===== src/rtl/mac_acc_drain.sv =====
// mac_acc_drain
//   Sums runs of cfg_len consecutive unsigned mul_fp52 results into one
//   dot-product value and presents it on a valid/ready output. The sum
//   saturates at 2^ACC_W-1 and out_sat records whether any partial sum of
//   the vector overflowed.
//
// Ports
//   clk      : single clock, rising edge
//   rst      : asynchronous active-high reset
//   cfg_len  : terms per vector (0 treated as 1), sampled on a vector's first beat
//   in_vld   : in_res valid
//   in_rdy   : block accepts a term this cycle (beat = in_vld & in_rdy)
//   in_res   : unsigned term
//   out_vld  : out_sum/out_sat valid
//   out_rdy  : consumer accepts (handoff = out_vld & out_rdy)
//   out_sum  : saturated sum of the vector
//   out_sat  : the vector overflowed at least once
//   busy     : a vector is being accumulated or held for handoff
module mac_acc_drain #(
  parameter int RES_W = 18,
  parameter int ACC_W = 32,
  parameter int LEN_W = 8
) (
  input  logic             clk,
  input  logic             rst,
  input  logic [LEN_W-1:0] cfg_len,
  input  logic             in_vld,
  output logic             in_rdy,
  input  logic [RES_W-1:0] in_res,
  output logic             out_vld,
  input  logic             out_rdy,
  output logic [ACC_W-1:0] out_sum,
  output logic             out_sat,
  output logic             busy
);

  localparam int SUM_W = ACC_W + 1;

  typedef enum logic [1:0] {
    S_IDLE = 2'd0,
    S_ACC  = 2'd1,
    S_HOLD = 2'd2
  } state_t;

  state_t             state_q, state_d;
  logic [ACC_W-1:0]   acc_q, acc_d;
  logic [LEN_W-1:0]   cnt_q, cnt_d;
  logic [LEN_W-1:0]   len_q, len_d;
  logic               sat_q, sat_d;
  logic [ACC_W-1:0]   out_sum_q, out_sum_d;
  logic               out_sat_q, out_sat_d;

  logic               beat;
  logic [LEN_W-1:0]   len_new;
  logic [SUM_W-1:0]   add_res;

  // Returns {overflow, clamped sum}. Once the accumulator is at full scale,
  // adding a non-negative term keeps it there.
  function automatic logic [SUM_W-1:0] sat_add(input logic [ACC_W-1:0] a,
                                               input logic [RES_W-1:0] b);
    logic [SUM_W-1:0] s;
    s = {1'b0, a} + SUM_W'(b);
    if (s[ACC_W]) begin
      return {1'b1, {ACC_W{1'b1}}};
    end
    return s;
  endfunction

  // In HOLD the input is only opened when the result is leaving, so a new
  // vector can start in the same cycle as the handoff without a bubble.
  always_comb begin
    in_rdy = 1'b0;
    if (!rst) begin
      in_rdy = (state_q == S_HOLD) ? out_rdy : 1'b1;
    end
  end

  assign beat    = in_vld & in_rdy;
  assign len_new = (cfg_len == '0) ? LEN_W'(1) : cfg_len;
  assign add_res = sat_add(acc_q, in_res);

  always_comb begin
    state_d   = state_q;
    acc_d     = acc_q;
    cnt_d     = cnt_q;
    len_d     = len_q;
    sat_d     = sat_q;
    out_sum_d = out_sum_q;
    out_sat_d = out_sat_q;
    unique case (state_q)
      S_IDLE, S_HOLD: begin
        if (state_q == S_HOLD && out_rdy) begin
          state_d = S_IDLE;
        end
        // In HOLD a beat implies out_rdy, so this is always a fresh vector.
        if (beat) begin
          len_d = len_new;
          acc_d = ACC_W'(in_res);
          cnt_d = LEN_W'(1);
          sat_d = 1'b0;
          if (len_new == LEN_W'(1)) begin
            state_d   = S_HOLD;
            out_sum_d = ACC_W'(in_res);
            out_sat_d = 1'b0;
          end else begin
            state_d = S_ACC;
          end
        end
      end
      S_ACC: begin
        if (beat) begin
          acc_d = add_res[ACC_W-1:0];
          sat_d = sat_q | add_res[ACC_W];
          cnt_d = cnt_q + LEN_W'(1);
          if (cnt_d == len_q) begin
            state_d   = S_HOLD;
            out_sum_d = add_res[ACC_W-1:0];
            out_sat_d = sat_q | add_res[ACC_W];
          end
        end
      end
      default: state_d = S_IDLE;
    endcase
  end

  always_ff @(posedge clk or posedge rst) begin
    if (rst) begin
      state_q   <= S_IDLE;
      acc_q     <= '0;
      cnt_q     <= '0;
      len_q     <= '0;
      sat_q     <= 1'b0;
      out_sum_q <= '0;
      out_sat_q <= 1'b0;
    end else begin
      state_q   <= state_d;
      acc_q     <= acc_d;
      cnt_q     <= cnt_d;
      len_q     <= len_d;
      sat_q     <= sat_d;
      out_sum_q <= out_sum_d;
      out_sat_q <= out_sat_d;
    end
  end

  assign out_vld = (state_q == S_HOLD);
  assign busy    = (state_q != S_IDLE);
  assign out_sum = out_sum_q;
  assign out_sat = out_sat_q;

endmodule


===== config.mk =====
export PLATFORM = asap7
export DESIGN_NAME = mac_acc_drain
export DESIGN_NICKNAME = d
export VERILOG_FILES = /design/src/rtl/mac_acc_drain.sv
export SDC_FILE = /design/constraint.sdc
export NUM_CORES = 1
export LEC_CHECK = 0
export ABC_AREA = 1
export BUFFER_PORTS_ARGS = -buffer_cell BUFx3_ASAP7_75t_R
export CAP_MARGIN = 40
export CORE_MARGIN = 1.2
export CORE_UTILIZATION = 46
export CORNER = TC
export DETAILED_ROUTE_END_ITERATION = 6
export PLACE_DENSITY = 0.66
export SLEW_MARGIN = 15
export SYNTH_ARGS = -nofsm -noshare
export SYNTH_HDL_FRONTEND = slang
export SYNTH_SLANG_ARGS = --single-unit

===== constraint.sdc =====
# times in ps, capacitances in fF
create_clock -name clk -period 1220 [get_ports clk]
set_clock_uncertainty 5 [all_clocks]
set_input_delay 366 -clock clk [delete_from_list [all_inputs] [get_ports clk]]
set_output_delay 366 -clock clk [all_outputs]
set_load 1 [all_outputs]

==> results.sh, run 1 <==
export IMPL_outcome="finished, final reports clean"
export IMPL_synth_warnings=1
export IMPL_final_max_slew_viol_count=0
export IMPL_diodes=0
export IMPL_holdPathStages=3
export IMPL_hold_start="out_sum[19]"
export IMPL_grt_max_degree=40
export IMPL_htreeDepth=3
export IMPL_ctsResizeCount=0
export IMPL_cpLargestDelayFamily="buffers and inverters"
export IMPL_drc=0
export IMPL_reg2reg_depth=11
export IMPL_path_depth=4
export IMPL_post_dp_hpwl_um=1656
export IMPL_slowest_delay_ps=28
export IMPL_fill_cells=1348
export IMPL_regToRegSetupSlack_ps=577
export IMPL_rows=56
export IMPL_postCtsSetupBuffers=0
export IMPL_period_needed_ps=829.3
export IMPL_critPathSlowestCell="AND2x2"
export IMPL_critical_path_class="in2out"
export IMPL_timing_rr_start="state_q[0]"
export IMPL_p_clk_share_pct=9.1
export IMPL_fmax_mhz=1206
export IMPL_cp_arrival_ps=458
export IMPL_switching_power_w=0.0002713
export IMPL_hold_path_class="reg2reg"
export IMPL_dr_pass1_iters=3
export IMPL_p_sw_share_pct=51.47
export IMPL_p_int_w=0.0002558
export IMPL_wl_m4_um=130
export IMPL_m2_length_um=864
export IMPL_power_density_nw_per_um2=4373
export IMPL_grt_setup_unrepaired="false"
export IMPL_m3_length_um=1045
export IMPL_die_y_um=17.72
export IMPL_synth_cells=854
export IMPL_area_growth_pct=11.71
export IMPL_crit_buf_inv=3
export IMPL_crit_chain="BUFx3 -> INVx3 -> AND2x2 -> BUFx3"
export IMPL_async_reset_ff_share_pct=100.0
export IMPL_cts_root_buffer="BUFx4"
export IMPL_final_setup_tns_ps=0
export IMPL_ys_types=37
export IMPL_start_util_pct=46.87
export IMPL_netlist_top_cell_by_area="DFFASRHQNx1"
export IMPL_worstPathMaxFanout=20
export IMPL_ant_nets=0
export IMPL_slew_headroom_pct=30.16
export IMPL_syn_cell_area_um2=107.9
export IMPL_grt_pass1_vias=7016
export IMPL_critPathLaunchType="input port"
export IMPL_synth_top_area_share_pct=29.51
export IMPL_p_leak_nw=87.50
export IMPL_cp_required_ps=849
export IMPL_grt_pass1_wl_um=3429
export IMPL_period_share_pct=67.98
export IMPL_cts_tree="built"
export IMPL_nNetsFinal=1026
export IMPL_hold_buffers=0
export IMPL_wl_per_cell_um=1.879
export IMPL_drt_iter0_drc=100
export IMPL_route_vias_total=7261
export IMPL_die_w_um=17.72
export IMPL_ys_seq_elements=84
export IMPL_cts_sinks=84
export IMPL_setup_viol=0
export IMPL_hold_ws_ps=61.13
export IMPL_path_clk_slew_ps=28
export IMPL_tightest_slew_ps=223.5
export IMPL_cp_common_cell="BUFx3"
export IMPL_critical_path_endpoint_type="output port"
export IMPL_avgSynthCellArea_um2=0.1264
export IMPL_dieArea_um2=313.8
export IMPL_ys_flop_type="DFFASRHQNx1"
export IMPL_gp_congestion=0.5614
export IMPL_cap_violations=0
export IMPL_p_seq_share_pct=23.5
export IMPL_via_per_inst=6.530
export IMPL_whs_endpoint="out_sum[19]"
export IMPL_irDropWorstVdd_v=0.001326
export IMPL_grt_overflow=0
export IMPL_coreArea_um2=230.2
export IMPL_comb_power_share_pct=67.4
export IMPL_drt_wl_total_um=2090
export IMPL_numCtsBuffers=9
export IMPL_grtUsageTotal_pct=8.313
export IMPL_cts_buffer_depth=2
export IMPL_synth_area_leaders="DFFASRHQNx1, AOI21x1, NOR2x1"
export IMPL_finalHoldViolations=0
export IMPL_clock_latency_ps=67
export IMPL_r2r_end="out_sum[15]"
export IMPL_drive_above_1_share_pct=26.70
export IMPL_port_buffers=65
export IMPL_seq_area_frac_synth_pct=29.51
export IMPL_num_io_pins=66
-- cells in the mapped netlist (10+ instances only) --
| library cell | count |
|---|---|
| BUFx2 | 20 |
| NAND2x2 | 58 |
| NAND2x1 | 88 |
| XNOR2x2 | 10 |
| AND3x1 | 14 |
| NAND3x1 | 14 |
| DFFASRHQNx1 | 84 |
| NOR2x1 | 99 |
| AO21x1 | 45 |
| XOR2x2 | 34 |
| AND2x2 | 50 |
| INVx1 | 129 |
| OAI21x1 | 73 |
| AOI21x1 | 80 |
-- registers in the layout, indices dropped and copies added (netlist names) --
register and flops:
acc_q 32, out_sum 32, cnt_q 8, len_q 8
state_q 2, out_sat 1, sat_q 1
-- worst reg2reg max path: stages (launching register included) --
cell	delay [ps]
DFFASRHQNx1	108
INVx3	29
NOR2x2	17
NAND2x1	17
AND3x1	56
AND2x4	41
NOR2x2	55
AO21x2	115
AOI21x1	43
BUFx3	74
NAND2x2	50
NAND2x2	15
-- how the worst max path moves through the flow --
stage          startpoint          end
4_1_cts               rst       in_rdy
3_5_place_dp          rst  out_sum[15]
3_3_place_gp          rst  out_sum[15]
5_1_grt               rst  out_sum[11]
2_1_floorplan         rst       in_rdy
6_report              rst       in_rdy
-- cell families after synthesis --
family / Yosys count / synth area share [%]
compound gates: 219 / 22.65
simple gates: 346 / 33.21
buf+inv: 159 / 7.864
other cells: 1 / 0.04054
flops: 84 / 29.51
xor+xnor: 44 / 6.540
fa+ha+maj: 1 / 0.1892
-- routing by layer --
| layer | part of all wire [%] | track usage, % |
|---|---|---|
| M4 | 6.2 | 1.583 |
| M7 | 0 | 0 |
| M3 | 50 | 17.13 |
| M2 | 41 | 19.65 |
| M5 | 2.3 | 1.956 |
| M6 | 0 | 0 |
-- cell usage in the layout (no fill, tap or decap), types with 3 or more instances in the layout --
master,n
OAI21x1,73
OA21x2,5
BUFx4,9
OAI22x1,4
NOR2x2,4
TIEHIx1,84
BUFx3,72
OR3x1,4
AO21x1,44
INVx3,4
XOR2x2,34
AOI22x1,3
AO22x1,4
INVx1,129
DFFASRHQNx1,84
AO32x1,3
AOI21x1,80
NOR2x1,99
XNOR2x2,10
NAND3x1,14
OR2x2,5
NAND2x1,88
NAND2x2,58
AND2x2,50
AND3x1,14
-- cell type report --
class                           count  area [um^2]  area share [%]
Timing Repair Buffer               75        6.911           5.733
Clock buffer                       11        1.064          0.8829
Sequential cell                    84        31.84           26.42
Inverter                          131        5.788           4.802
Clock inverter                      5       0.4520          0.3749
Tap cell                          112        3.266           2.709
Tie cell                           84        3.674           3.048
Multi-Input combinational cell    610        67.55           56.04
-- power groups by stage --
stage	Sequential, W	Combinational (W)	Clock [W]
after floorplan	0.000121	0.000315	0
after global placement	0.000126	0.000354	0
after detailed placement	0.000126	0.000357	0
after CTS	0.000124	0.000358	0.0000493
after global routing	0.000126	0.000376	0.0000516
final	0.000124	0.000355	0.0000479
-- through the flow --
step	instance area (um^2)	setup slack, ps	utilization (%)	total power, W	std cells
4_1_cts	120.5	390.8	52.36	0.0005316	1112
3_3_place_gp	118.4	327.5	51.43	0.0004798	1093
6_report	120.5	390.7	52.36	0.0005272	1112
2_1_floorplan	111.5	311.2	-	0.0004358	937
5_1_grt	120.5	373.3	52.36	0.0005536	1112
3_5_place_dp	119.0	319.9	51.70	0.0004835	1096
Note: power is estimated with default switching activity, not from simulation.
==> run 2, diff against run 1 <==
Settings changed: ABC_AREA 1 to 0.
Clock period 1220 ps to 850 ps, I/O delays scaled along.
==> run 2 against run 1 <==
- sequential cell count stayed put
- design area is 14% lower
- global-route usage is 0.79 points higher
- non-clock buffer count is 7 lower
- final cell count is 14% lower
- register-to-register slack worse by 310 ps
- combinational power is 9.6% higher
- setup slack worse by 190 ps
- critical path depth is 5 higher
- die area is 12% lower
==> results.sh, run 2 <==
export IMPL_coreArea_um2=194.1
export IMPL_dieArea_um2=274.6
export IMPL_cp_arrival_ps=687
export IMPL_die_y_um=16.57
export IMPL_critical_path_class="in2reg"
export IMPL_num_io_pins=66
export IMPL_port_buffers=65
export IMPL_die_w_um=16.57
export IMPL_fmax_mhz=1551
export IMPL_synth_xor_area_share_pct=8.506
export IMPL_layout_common_cells="INVx1, AO21x1, DFFASRHQNx1, TIEHIx1, BUFx3"
export IMPL_synth_area_leaders="DFFASRHQNx1, AO21x1, XNOR2x2"
export IMPL_critPathLaunchType="input port"
export IMPL_m2_length_um=776
export IMPL_cts_tree="built"
export IMPL_netlist_top_cell_by_area="DFFASRHQNx1"
export IMPL_synth_compound_area_share_pct=25.20
export IMPL_grt_max_degree=55
export IMPL_irDropWorstVdd_v=0.001613
export IMPL_path_clk_slew_ps=28
export IMPL_critical_path_endpoint_type="flop"
export IMPL_finalHoldViolations=0
export IMPL_final_max_slew_viol_count=0
export IMPL_clock_latency_ps=67
export IMPL_route_vias_total=7036
export IMPL_drive_above_1_share_pct=30.20
export IMPL_synthAdderAreaFrac_pct=0.9310
export IMPL_cts_sinks=84
export IMPL_synth_cells=718
export IMPL_synth_common_cells="INVx1, AO21x1, DFFASRHQNx1"
export IMPL_synth_simple_area_share_pct=23.47
export IMPL_rows=51
export IMPL_nNetsFinal=877
export IMPL_mostFrequentLayoutCell="INVx1"
export IMPL_syn_cell_area_um2=92.39
export IMPL_start_util_pct=47.61
export IMPL_tightest_slew_ps=215.8
export IMPL_period_needed_ps=644.9
export IMPL_fill_cells=1055
export IMPL_ys_flop_type="DFFASRHQNx1"
export IMPL_cts_buffer_depth=2
export IMPL_synth_top_area_share_pct=34.46
export IMPL_final_setup_tns_ps=0
export IMPL_power_density_nw_per_um2=6327
export IMPL_critPathSlowestCell="AO21x1"
export IMPL_async_reset_ff_share_pct=100.0
export IMPL_drt_wl_total_um=2077
export IMPL_ys_seq_elements=84
export IMPL_synth_warnings=1
export IMPL_dpl_cell_count=936
export IMPL_grt_overflow=0
export IMPL_grt_pass1_vias=6541
export IMPL_diodes=0
export IMPL_ant_nets=0
export IMPL_stdcell_count=953
export IMPL_htreeDepth=3
export IMPL_ctsResizeCount=0
export IMPL_crit_chain="BUFx3 -> INVx3 -> AND3x1 -> INVx1 -> AO21x1 -> NOR2x1 -> BUFx3 -> AND2x2 -> AO21x1"
export IMPL_cpLargestDelayFamily="buffers and inverters"
export IMPL_setup_viol=0
export IMPL_seq_area_frac_synth_pct=34.46
export IMPL_slew_headroom_pct=32.58
export IMPL_cap_violations=0
export IMPL_via_per_inst=7.383
export IMPL_ys_types=40
export IMPL_synth_comb_area_leader="compound AO/OA/AOI/OAI gates"
export IMPL_hold_path_class="reg2reg"
export IMPL_wl_per_cell_um=2.179
export IMPL_grtUsageTotal_pct=9.107
export IMPL_cts_root_buffer="BUFx4"
export IMPL_outcome="finished, final reports clean"
export IMPL_post_dp_hpwl_um=1521
export IMPL_grt_pass1_wl_um=3309
export IMPL_dr_pass1_iters=4
export IMPL_period_share_pct=75.87
export IMPL_drt_iter0_drc=121
export IMPL_p_leak_nw=77.17
export IMPL_avgSynthCellArea_um2=0.1287
export IMPL_drc=0
export IMPL_grt_setup_unrepaired="false"
export IMPL_worstPathMaxFanout=39
export IMPL_postCtsSetupBuffers=0
export IMPL_regArea_um2=31.84
export IMPL_wl_m4_um=184
export IMPL_crit_buf_inv=4
export IMPL_synth_most_common_cell="INVx1"
export IMPL_m3_length_um=1060
export IMPL_gp_congestion=0.5907
export IMPL_hold_buffers=0
export IMPL_area_growth_pct=12.62
export IMPL_cp_required_ps=892
export IMPL_numCtsBuffers=9
export IMPL_slowest_delay_ps=89
export IMPL_multi_input_comb_area_um2=53.68
## run 2: cell types whose count changed in the layout (fill, tap and decap cells not counted), sizes merged, moves of 25 or more
cell	before	now
AND3	14	43
OAI21	73	14
AO21	46	93
AOI21	80	8
XNOR2	10	38
NOR2	103	47
OR3	4	29
NAND2	146	28
OA21	5	30
INV	136	100
## run 2: stage by stage
stage               hold slack [ps]  utilization (%)  setup WS (ps)  total power [W]  cell area, um^2
floorplan                     49.75                -          23.73        0.0005395            96.02
global placement              51.75            52.67          156.8        0.0005879            102.2
detailed placement            52.49            52.67          149.0        0.0005912            102.2
CTS                           51.44            53.45          213.2        0.0006582            103.7
global route                  52.75            53.62          196.5        0.0006849            104.1
finish                        50.76            53.62          205.1        0.0006584            104.1
## run 2: cell families after synthesis
logic type / count (synthesis)
AND/OR/NAND/NOR: 237
AO/OA/AOI/OAI: 212
buffers and inverters: 129
flip-flops: 84
XOR/XNOR: 49
adder cells (fa/ha/maj): 6
other: 1
## run 2: routing by layer
| metal | up-vias | global-route usage (%) | share of wire (%) |
|---|---|---|---|
| M5 | 0 | 2.488 | 2.6 |
| M1 | 2631 | - | - |
| M6 | 0 | 0 | 0 |
| M7 | - | 0 | 0 |
| M2 | 3905 | 20.75 | 37 |
| M4 | 55 | 1.976 | 8.9 |
| M3 | 445 | 18.92 | 51 |
## run 2: worst paths after layout
| check | slack, ps | end | depth (start not counted) | startpoint |
|---|---|---|---|---|
| worst max-delay path | 205 | out_sum[27] | 9 | rst |
| worst min-delay path | 51 | out_sum[23] | 1 | out_sum[23] |
| worst max register to register | 265 | out_sum[14] | 7 | state_q[0] |
| worst min register to register | 51 | out_sum[23] | 1 | out_sum[23] |
| max in group asynchronous | 483 | acc_q[17] | 4 | rst |
| min in group asynchronous | 201 | out_sum[20] | 2 | rst |
## run 2: cell type report
class                      count  share of cell area, %
multi-input combinational    504                  51.59
sequential                    84                  30.60
timing repair buffer          68                  5.941
inverter                      95                  4.021
tie                           84                  3.531
tap                          102                  2.858
clock buffer                  11                  1.023
clock inverter                 5                 0.4344
## run 2: power breakdown
| part | switching (W) | internal, W |
|---|---|---|
| combinational | 0.000173 | 0.000217 |
| clock | 0.0000433 | 0.0000245 |
| sequential | 0.0000479 | 0.000153 |
## run 2: worst reg2reg max path: cells and delay by family (launching register included)
kind            cells  stage delay, ps
simple gates        2             146
flops               1              94
compound gates      3             209
buf+inv             2             130
